--- src/rtl/iso_rx_lane_parser.sv ---
// rtl/iso_rx_lane_parser.sv - single-lane main-link parser recovering VB-ID, MSA and RGB pixels.
// All outputs are flops loaded one cycle after the triggering symbol.
module iso_rx_lane_parser #(
   parameter logic [7:0] BS_SYM    = 8'hBC,
   parameter logic [7:0] BE_SYM    = 8'hFB,
   parameter logic [7:0] SS_SYM    = 8'h5C,
   parameter logic [7:0] SE_SYM    = 8'hFD,
   parameter logic [7:0] FS_SYM    = 8'hFE,
   parameter logic [7:0] FE_SYM    = 8'hF7,
   parameter int         MSA_BYTES = 24
) (
   input  logic                     ls_clk,
   input  logic                     rst,
   input  logic [7:0]               iso_symbols_lane0,
   input  logic                     iso_control_sym_flag_lane0,
   output logic [7:0]               rx_vbid,
   output logic                     rx_vblank,
   output logic [8*MSA_BYTES-1:0]   rx_msa,
   output logic                     rx_msa_vld,
   output logic [23:0]              rx_pixel,
   output logic                     rx_pixel_vld,
   output logic                     rx_line_start,
   output logic                     rx_err
);

   typedef enum logic [2:0] {SEEK, BS_HDR, BLANK, SDP, ACTIVE, FILL} state_t;

   state_t                  state_q, state_d;
   logic [1:0]              hdr_cnt_q, hdr_cnt_d;
   logic [4:0]              cnt_q, cnt_d;
   logic                    ss2_q, ss2_d;
   logic [1:0]              phase_q, phase_d;
   logic [7:0]              b0_q, b0_d, b1_q, b1_d;
   logic [8*MSA_BYTES-1:0]  stage_q, stage_d;
   logic [8*MSA_BYTES-1:0]  msa_q, msa_d;
   logic [7:0]              vbid_q, vbid_d;
   logic [23:0]             pixel_q, pixel_d;
   logic                    msa_vld_q, msa_vld_d;
   logic                    pixel_vld_q, pixel_vld_d;
   logic                    line_q, line_d;
   logic                    err_q, err_d;

   logic       is_ctrl;
   logic [7:0] sym;
   logic       msa_full;

   assign is_ctrl  = iso_control_sym_flag_lane0;
   assign sym      = iso_symbols_lane0;
   assign msa_full = (cnt_q == 5'(MSA_BYTES));

   always_comb begin
      state_d     = state_q;
      hdr_cnt_d   = hdr_cnt_q;
      cnt_d       = cnt_q;
      ss2_d       = ss2_q;
      phase_d     = phase_q;
      b0_d        = b0_q;
      b1_d        = b1_q;
      stage_d     = stage_q;
      msa_d       = msa_q;
      vbid_d      = vbid_q;
      pixel_d     = pixel_q;
      msa_vld_d   = 1'b0;
      pixel_vld_d = 1'b0;
      line_d      = 1'b0;
      err_d       = 1'b0;

      // BS re-synchronises every state; only ACTIVE with a partial pixel and FILL flag it.
      if (is_ctrl && sym == BS_SYM) begin
         state_d   = BS_HDR;
         hdr_cnt_d = 2'd0;
         err_d     = (state_q == FILL) || (state_q == ACTIVE && phase_q != 2'd0);
      end else begin
         case (state_q)
            SEEK: ;
            BS_HDR: begin
               if (is_ctrl) begin
                  err_d   = 1'b1;
                  state_d = SEEK;
               end else begin
                  if (hdr_cnt_q == 2'd0) vbid_d = sym;
                  if (hdr_cnt_q == 2'd2) begin
                     state_d   = BLANK;
                     hdr_cnt_d = 2'd0;
                  end else begin
                     hdr_cnt_d = hdr_cnt_q + 2'd1;
                  end
               end
            end
            BLANK: begin
               if (is_ctrl) begin
                  if (sym == SS_SYM) begin
                     state_d = SDP;
                     cnt_d   = 5'd0;
                     ss2_d   = 1'b0;
                  end else if (sym == BE_SYM) begin
                     state_d = ACTIVE;
                     line_d  = 1'b1;
                     phase_d = 2'd0;
                  end else begin
                     err_d   = 1'b1;
                     state_d = SEEK;
                  end
               end
            end
            SDP: begin
               if (!is_ctrl) begin
                  if (msa_full) begin
                     err_d   = 1'b1;
                     state_d = BLANK;
                  end else begin
                     stage_d[{cnt_q, 3'b000} +: 8] = sym;
                     cnt_d = cnt_q + 5'd1;
                  end
               end else if (sym == SS_SYM && cnt_q == 5'd0 && !ss2_q) begin
                  ss2_d = 1'b1;
               end else if (sym == SE_SYM) begin
                  state_d = BLANK;
                  if (msa_full) begin
                     msa_d     = stage_q;
                     msa_vld_d = 1'b1;
                  end else begin
                     err_d = 1'b1;
                  end
               end else begin
                  err_d   = 1'b1;
                  state_d = SEEK;
               end
            end
            ACTIVE: begin
               if (!is_ctrl) begin
                  case (phase_q)
                     2'd0: begin b0_d = sym; phase_d = 2'd1; end
                     2'd1: begin b1_d = sym; phase_d = 2'd2; end
                     default: begin
                        pixel_d     = {b0_q, b1_q, sym};
                        pixel_vld_d = 1'b1;
                        phase_d     = 2'd0;
                     end
                  endcase
               end else if (sym == FS_SYM) begin
                  state_d = FILL;
               end else begin
                  err_d   = 1'b1;
                  state_d = SEEK;
               end
            end
            FILL: begin
               if (is_ctrl) begin
                  if (sym == FE_SYM) begin
                     state_d = ACTIVE;
                  end else begin
                     err_d   = 1'b1;
                     state_d = SEEK;
                  end
               end
            end
            default: state_d = SEEK;
         endcase
      end
   end

   always_ff @(posedge ls_clk) begin
      if (rst) begin
         state_q     <= SEEK;
         hdr_cnt_q   <= '0;
         cnt_q       <= '0;
         ss2_q       <= 1'b0;
         phase_q     <= '0;
         b0_q        <= '0;
         b1_q        <= '0;
         stage_q     <= '0;
         msa_q       <= '0;
         vbid_q      <= '0;
         pixel_q     <= '0;
         msa_vld_q   <= 1'b0;
         pixel_vld_q <= 1'b0;
         line_q      <= 1'b0;
         err_q       <= 1'b0;
      end else begin
         state_q     <= state_d;
         hdr_cnt_q   <= hdr_cnt_d;
         cnt_q       <= cnt_d;
         ss2_q       <= ss2_d;
         phase_q     <= phase_d;
         b0_q        <= b0_d;
         b1_q        <= b1_d;
         stage_q     <= stage_d;
         msa_q       <= msa_d;
         vbid_q      <= vbid_d;
         pixel_q     <= pixel_d;
         msa_vld_q   <= msa_vld_d;
         pixel_vld_q <= pixel_vld_d;
         line_q      <= line_d;
         err_q       <= err_d;
      end
   end

   assign rx_vbid       = vbid_q;
   assign rx_vblank     = vbid_q[0];
   assign rx_msa        = msa_q;
   assign rx_msa_vld    = msa_vld_q;
   assign rx_pixel      = pixel_q;
   assign rx_pixel_vld  = pixel_vld_q;
   assign rx_line_start = line_q;
   assign rx_err        = err_q;

endmodule

--- config.mk ---
export PLATFORM = asap7
export DESIGN_NAME = iso_rx_lane_parser
export DESIGN_NICKNAME = d
export VERILOG_FILES = /design/src/rtl/iso_rx_lane_parser.sv
export SDC_FILE = /design/constraint.sdc
export NUM_CORES = 1
export LEC_CHECK = 0
export ABC_AREA = 0
export BUFFER_PORTS_ARGS = -buffer_cell BUFx2_ASAP7_75t_R
export CORE_MARGIN = 3
export CORE_UTILIZATION = 60
export CORNER = BC
export DETAILED_ROUTE_END_ITERATION = 16
export GPL_TIMING_DRIVEN = 0
export PLACE_DENSITY_LB_ADDON = 0.15
export REMOVE_ABC_BUFFERS = 1
export SLEW_MARGIN = 15
export SYNTH_ARGS = -nofsm -noshare
export SYNTH_HDL_FRONTEND = slang
export SYNTH_SLANG_ARGS = --single-unit
--- constraint.sdc ---
# times in ps, capacitances in fF
create_clock -name ls_clk -period 391 [get_ports ls_clk]
set_input_delay 78.2 -clock ls_clk [delete_from_list [all_inputs] [get_ports ls_clk]]
set_output_delay 78.2 -clock ls_clk [all_outputs]
set_load 5 [all_outputs]
==> results.md, run 1 <==
* Outcome: finished clean
* Placed Area at 280 um^2
* Hold path depth at 3
* Hold crit path type: in -> reg
* Post-CTS sizing at 0
* Final Max Tran Viols at 0
* Initial Util at 61.3%
* First DRT Iteration DRCs at 561
* CTS Buffer Depth at 3
* Total number of vias at 17.9k
* Core area at 439 um^2
* Fin area at 293 um^2
* Largest net degree at the start of global routing at 99
* GR Overflow Total at 0
* CTS tree: done
* Yosys warns at 1
* First-pass GRT wire length at 8.85 mm
* Register area share after synthesis at 48.7%
* Slew @ Worst Pin at 171 ps
* Layout cell share with drive strength beyond 1 at 35.3%
* CP startpoint kind: register
* Initial DRT Pass Iterations at 4
* Period utilization at 94.1%
* Commonest non-fill, non-tap cells in the layout: 449 x DFFHQNx1, 372 x NAND2x1, 338 x OA211x2
* Post-route DRC at 0
* Tot Pwr at 3.18 mW
* Final core occ at 66.7%
* Commonest non-fill, non-tap cell in the layout: DFFHQNx1
* Detailed Place HPWL at 3.93 mm
* MaxCap Viol Count at 0
* TNS Setup at 0 ps
* Vias in the first global route at 15.9k
* Routed len/inst at 2.54 um
* Routed vias/inst at 7.71
* Die Height at 27.2 um
* Crit path DAT at 441 ps
* VDD IR max at 5470 uV
* IO Pins at 240
* Synthesized area at 269 um^2
* Worst slew margin relative to its limit at 46.4%
* Data required, critical path at 464 ps
* Tmin final at 368 ps
* # nets final at 2137
* Row count at 77
* Worst-path clk slew at 12 ps
* Final hold violations at 0
* Leak Pwr at 204 nW
* P&R area growth vs syn at 8.93%
* Mean Syn Cell Area at 0.135 um^2
* Post-cts hold buffer count at 0
* Final Worst Setup Slack at 22.9 ps
* Dpl cells at 2225
* Fin cells at 2318
* Synth unique cells at 33
* Cells after synthesis at 1986
* Worst Skew at 6.29 ps
* #FFs+latches synth at 449
* Critical Path Sink Type: register
* Gr usage total at 9.24%
* Sink Count at 449
* Filler Cell Count at 2310
* Final wirelength at 5.89 mm
* Worst setup path category: reg -> reg
* Die ar. at 738 um^2
* Setup violations, final at 0
* PD cells at 10900 nW/um^2
* WHS at 34.9 ps
* FMAX at 2.72 GHz
* H-Tree Depth at 2
* Worst-skew pair later-pin latency at 78 ps
* Number of port buffers at 239
* Routability cong. at 0.550
* Reg2reg path depth at 9
* Die width at 27.2 um
* Post-CTS setup buffers at 0
* Crit-path max FO at 56
* N_diodes at 0
* Num CTS Buffers at 51
* RSZ-0062 raised after global routing: false
* Pre-CTS WS at -42.9 ps
* Post-detailed-route count of antenna-violating nets at 0
* Root buf cell: BUFx4
state kept, by name (all words and copies together), names as in the netlist, 3 cells and up:
| signal | cells |
|---|---|
| rx_vbid | 8 |
| b1_q | 8 |
| b0_q | 8 |
| cnt_q | 5 |
| stage_q | 192 |
| rx_msa | 192 |
| rx_pixel | 24 |
| state_q | 3 |
kinds of logic (layout without fill, tap and decap cells):
logic type / after synthesis / count (layout) / synth area share [%]
flip-flops: 449 / 449 / 48.7
XOR/XNOR: 4 / 4 / 0.244
AO/OA/AOI/OAI: 466 / 466 / 20.0
buffers and inverters: 423 / 601 / 9.71
AND/OR/NAND/NOR: 644 / 644 / 21.4
layer usage:
metal	part of all wire [%]	up-vias	routed length [um]	track usage, %
M5	3.5	0	204	1.99
M4	13	214	779	4.67
M6	0	0	0	0
M1	-	6897	-	-
M3	46	1056	2700	17.7
M2	37	9706	2210	20.8
M7	0	-	0	0
worst max-delay path, cell delays in order, from the launching register on:
cell	delay [ps]
DFFHQNx1	66
INVx2	34
AND3x1	39
AND3x1	29
AND3x4	42
BUFx16f	30
BUFx16f	21
BUFx16f	30
NAND2x1	9
OA211x2	27
layout make-up:
type                       instances  area [um^2]  area share, %
inverter                         258         11.4           3.88
clock buffer                      90         12.4           4.25
sequential                       449          131           44.7
multi-input combinational       1114          112           38.2
tap                              154         4.49           1.53
timing repair buffer             252         21.6           7.38
clock inverter                     1        0.102         0.0348
cells in the mapped netlist (all sizes together):
master,n,share of area (%)
NAND3,3,0.18
AOI211,6,0.39
INV,258,4.2
AND2,40,1.3
OR3,86,2.8
OA21,26,0.99
XNOR2,4,0.24
AND3,61,2.0
NAND2,373,12
OA211,338,15
OR2,3,0.098
AO32,1,0.043
OR5,5,0.22
AO221,2,0.11
AO31,2,0.17
NOR2,44,1.4
OAI21,57,2.5
AOI21,4,0.17
DFFHQN,449,49
AND5,6,0.26
AND4,13,0.49
OR4,10,0.38
AO21,30,0.98
BUF,165,5.5
final timing paths:
kind                              startpoint            to  slack [ps]
worst max-delay path              state_q[0]    rx_msa[85]          23
worst min-delay path                     rst   stage_q[93]          35
worst max register to register    state_q[0]    rx_msa[85]          23
worst min register to register  stage_q[172]  stage_q[172]          42
power breakdown:
group          internal, mW  switching [mW]
combinational        0.0151          0.0515
sequential             1.73        0.000160
clock                 0.770           0.608
total                  2.52           0.660
No activity file was read; power rests on OpenSTA's default activity.
==> run 2, diff against run 1 <==
--- a/config.mk
+++ b/config.mk
@@ -12,7 +12,7 @@
 export CORNER = BC
 export DETAILED_ROUTE_END_ITERATION = 16
 export GPL_TIMING_DRIVEN = 0
-export PLACE_DENSITY_LB_ADDON = 0.15
+export PLACE_DENSITY_LB_ADDON = 0.2
 export REMOVE_ABC_BUFFERS = 1
 export SLEW_MARGIN = 15
 export SYNTH_ARGS = -nofsm -noshare
==> run 2 against run 1 <==
  * Clock skew up 0.19 ps
  * Largest power group unchanged
  * Sequential share of layout area stayed put
  * First-iteration DRC count is 17% lower
==> results.md, run 2 (synthesized netlist as in run 1, its figures left out) <==
* N_diodes at 0 (unchanged)
* Tot Pwr at 3.19 mW (was 3.18 mW)
* GR Overflow Total at 0 (unchanged)
* Die width at 27.2 um (unchanged)
* Fin cells at 2314 (was 2318)
* H-Tree Depth at 2 (unchanged)
* Worst-skew pair later-pin latency at 80 ps (was 78 ps)
* Commonest non-fill, non-tap cells in the layout: 449 x DFFHQNx1, 372 x NAND2x1, 338 x OA211x2 (unchanged)
* Largest net degree at the start of global routing at 99 (unchanged)
* PD cells at 10900 nW/um^2 (about the same)
* Reg power frac at 54.4% (was 54.6%)
* Worst setup path category: reg -> reg (unchanged)
* IO Pins at 240 (unchanged)
* Core area at 439 um^2 (unchanged)
* Detailed Place HPWL at 3.98 mm (was 3.93 mm)
* Period utilization at 95.6% (was 94.1%)
* Worst Skew at 6.48 ps (was 6.29 ps)
* M4 wire length at 872 um (was 779 um)
* Crit path max-delay family: simple AND/OR/NAND/NOR gates (unchanged)
* Routed len/inst at 2.54 um (about the same)
* Setup violations, final at 0 (unchanged)
* Post-cts hold buffer count at 0 (unchanged)
* Root buf cell: BUFx4 (unchanged)
* Data required, critical path at 464 ps (about the same)
* CP startpoint kind: register (unchanged)
* Initial Util at 61.3% (unchanged)
* Total number of vias at 17.8k (was 17.9k)
* Clock group share of total power at 43.5% (was 43.4%)
* # nets final at 2136 (was 2137)
* Worst slew margin relative to its limit at 46.4% (about the same)
* Most frequent CP cell: BUFx16f (unchanged)
* M3 Routed Length at 2.64 mm (was 2.70 mm)
* Outcome: finished clean (unchanged)
* Final core occ at 66.7% (unchanged)
* Slowest CP cell: DFFHQNx1 (unchanged)
* Gr usage total at 9.16% (was 9.24%)
* Worst-path clk slew at 12 ps (about the same)
* Post-route DRC at 0 (unchanged)
* CTS tree: done (unchanged)
* Critical Path Sink Type: register (unchanged)
* First-pass GRT wire length at 8.75 mm (was 8.85 mm)
* Crit-path max FO at 56 (unchanged)
* Dpl cells at 2225 (unchanged)
* Number of port buffers at 239 (unchanged)
* Gate power share at 2.1% (about the same)
* Die Height at 27.2 um (unchanged)
* Final wirelength at 5.88 mm (was 5.89 mm)
* Switch Pwr at 0.661 mW (was 0.660 mW)
* First DRT Iteration DRCs at 464 (was 561)
* Fin area at 293 um^2 (unchanged)
* M2 Routed Length at 2.14 mm (was 2.21 mm)
* Int Pwr at 2.53 mW (was 2.52 mW)
* Initial DRT Pass Iterations at 4 (unchanged)
* Tmin final at 374 ps (was 368 ps)
* WHS at 31.7 ps (was 34.9 ps)
* Vias in the first global route at 15.8k (was 15.9k)
* Num CTS Buffers at 50 (was 51)
* Sw Ratio at 20.7% (about the same)
* VDD IR max at 5770 uV (was 5470 uV)
* FMAX at 2.68 GHz (was 2.72 GHz)
* TNS Setup at 0 ps (unchanged)
* MaxCap Viol Count at 0 (unchanged)
* Placed Area at 280 um^2 (unchanged)
* Slew @ Worst Pin at 172 ps (was 171 ps)
* RSZ-0062 raised after global routing: false (unchanged)
* P&R area growth vs syn at 8.93% (unchanged)
* Commonest non-fill, non-tap cell in the layout: DFFHQNx1 (unchanged)
* Sink Count at 449 (unchanged)
* Layout cell share with drive strength beyond 1 at 35.1% (was 35.3%)
* Final Worst Setup Slack at 17.2 ps (was 22.9 ps)
* Leak Pwr at 204 nW (about the same)
* Routed vias/inst at 7.71 (about the same)
* Row count at 77 (unchanged)
* Routability cong. at 0.561 (was 0.550)
* Crit path DAT at 447 ps (was 441 ps)
* CP bufs+invs at 4 (unchanged)
* CTS Buffer Depth at 3 (unchanged)
* Worst path cell trace: INVx2 -> AND3x1 -> AND3x1 -> AND3x4 -> BUFx16f -> BUFx16f -> BUFx16f -> NAND2x1 -> OA211x2 (unchanged)
* Die ar. at 738 um^2 (unchanged)
* Pre-CTS WS at -12.5 ps (was -42.9 ps)
* Final hold violations at 0 (unchanged)
* Post-detailed-route count of antenna-violating nets at 0 (unchanged)
* Final Max Tran Viols at 0 (unchanged)
* Hold crit path type: in -> reg (unchanged)
* Critical Path Max Stage Delay at 66 ps (about the same)
run 2: worst paths after layout:
check	slack, ps	cells past startpoint	endpoint	start
max	17	9	rx_msa[142]	state_q[0]
min	32	2	rx_line_start	iso_control_sym_flag_lane0
max reg2reg	17	9	rx_msa[142]	state_q[0]
min reg2reg	42	1	stage_q[188]	stage_q[188]
run 2: worst register-to-register path, delay by kind of cell, from the launching register on:
| kind | cells | stage delay (ps) |
|---|---|---|
| AOI/OAI and AO/OA | 1 | 26 |
| DFF | 1 | 66 |
| and+or+nand+nor | 4 | 137 |
| buffers and inverters | 4 | 140 |
run 2: what timing repair did:
action	CTS	global route
resized for setup	0	1
setup buffers	0	0
setup endpoints to repair	0	21
run 2: layout make-up:
cell class | count | area, um^2
Inverter | 258 | 11.4
Multi-Input combinational cell | 1114 | 112
Clock buffer | 84 | 12.3
Timing Repair Buffer | 252 | 21.6
Sequential cell | 449 | 131
Clock inverter | 3 | 0.219
Tap cell | 154 | 4.49
Fill cell | 2296 | 146
run 2: power by group through the flow:
stage	sequential, mW	combinational, mW	clock (mW)
after global placement	1.79	0.0584	0
after detailed placement	1.79	0.0643	0
after CTS	1.73	0.0644	1.40
after floorplan	1.79	0.0262	0
final	1.73	0.0669	1.39
after global routing	1.73	0.0698	1.45
run 2: routing by layer:
metal  part of all wire, %  vias up  track usage (%)
M1                       -     6892                -
M2                      36     9642             20.1
M3                      45     1106             17.3
M4                      15      203             5.47
M5                     3.8        0             2.11
M6                       0        0                0
M7                       0        -                0
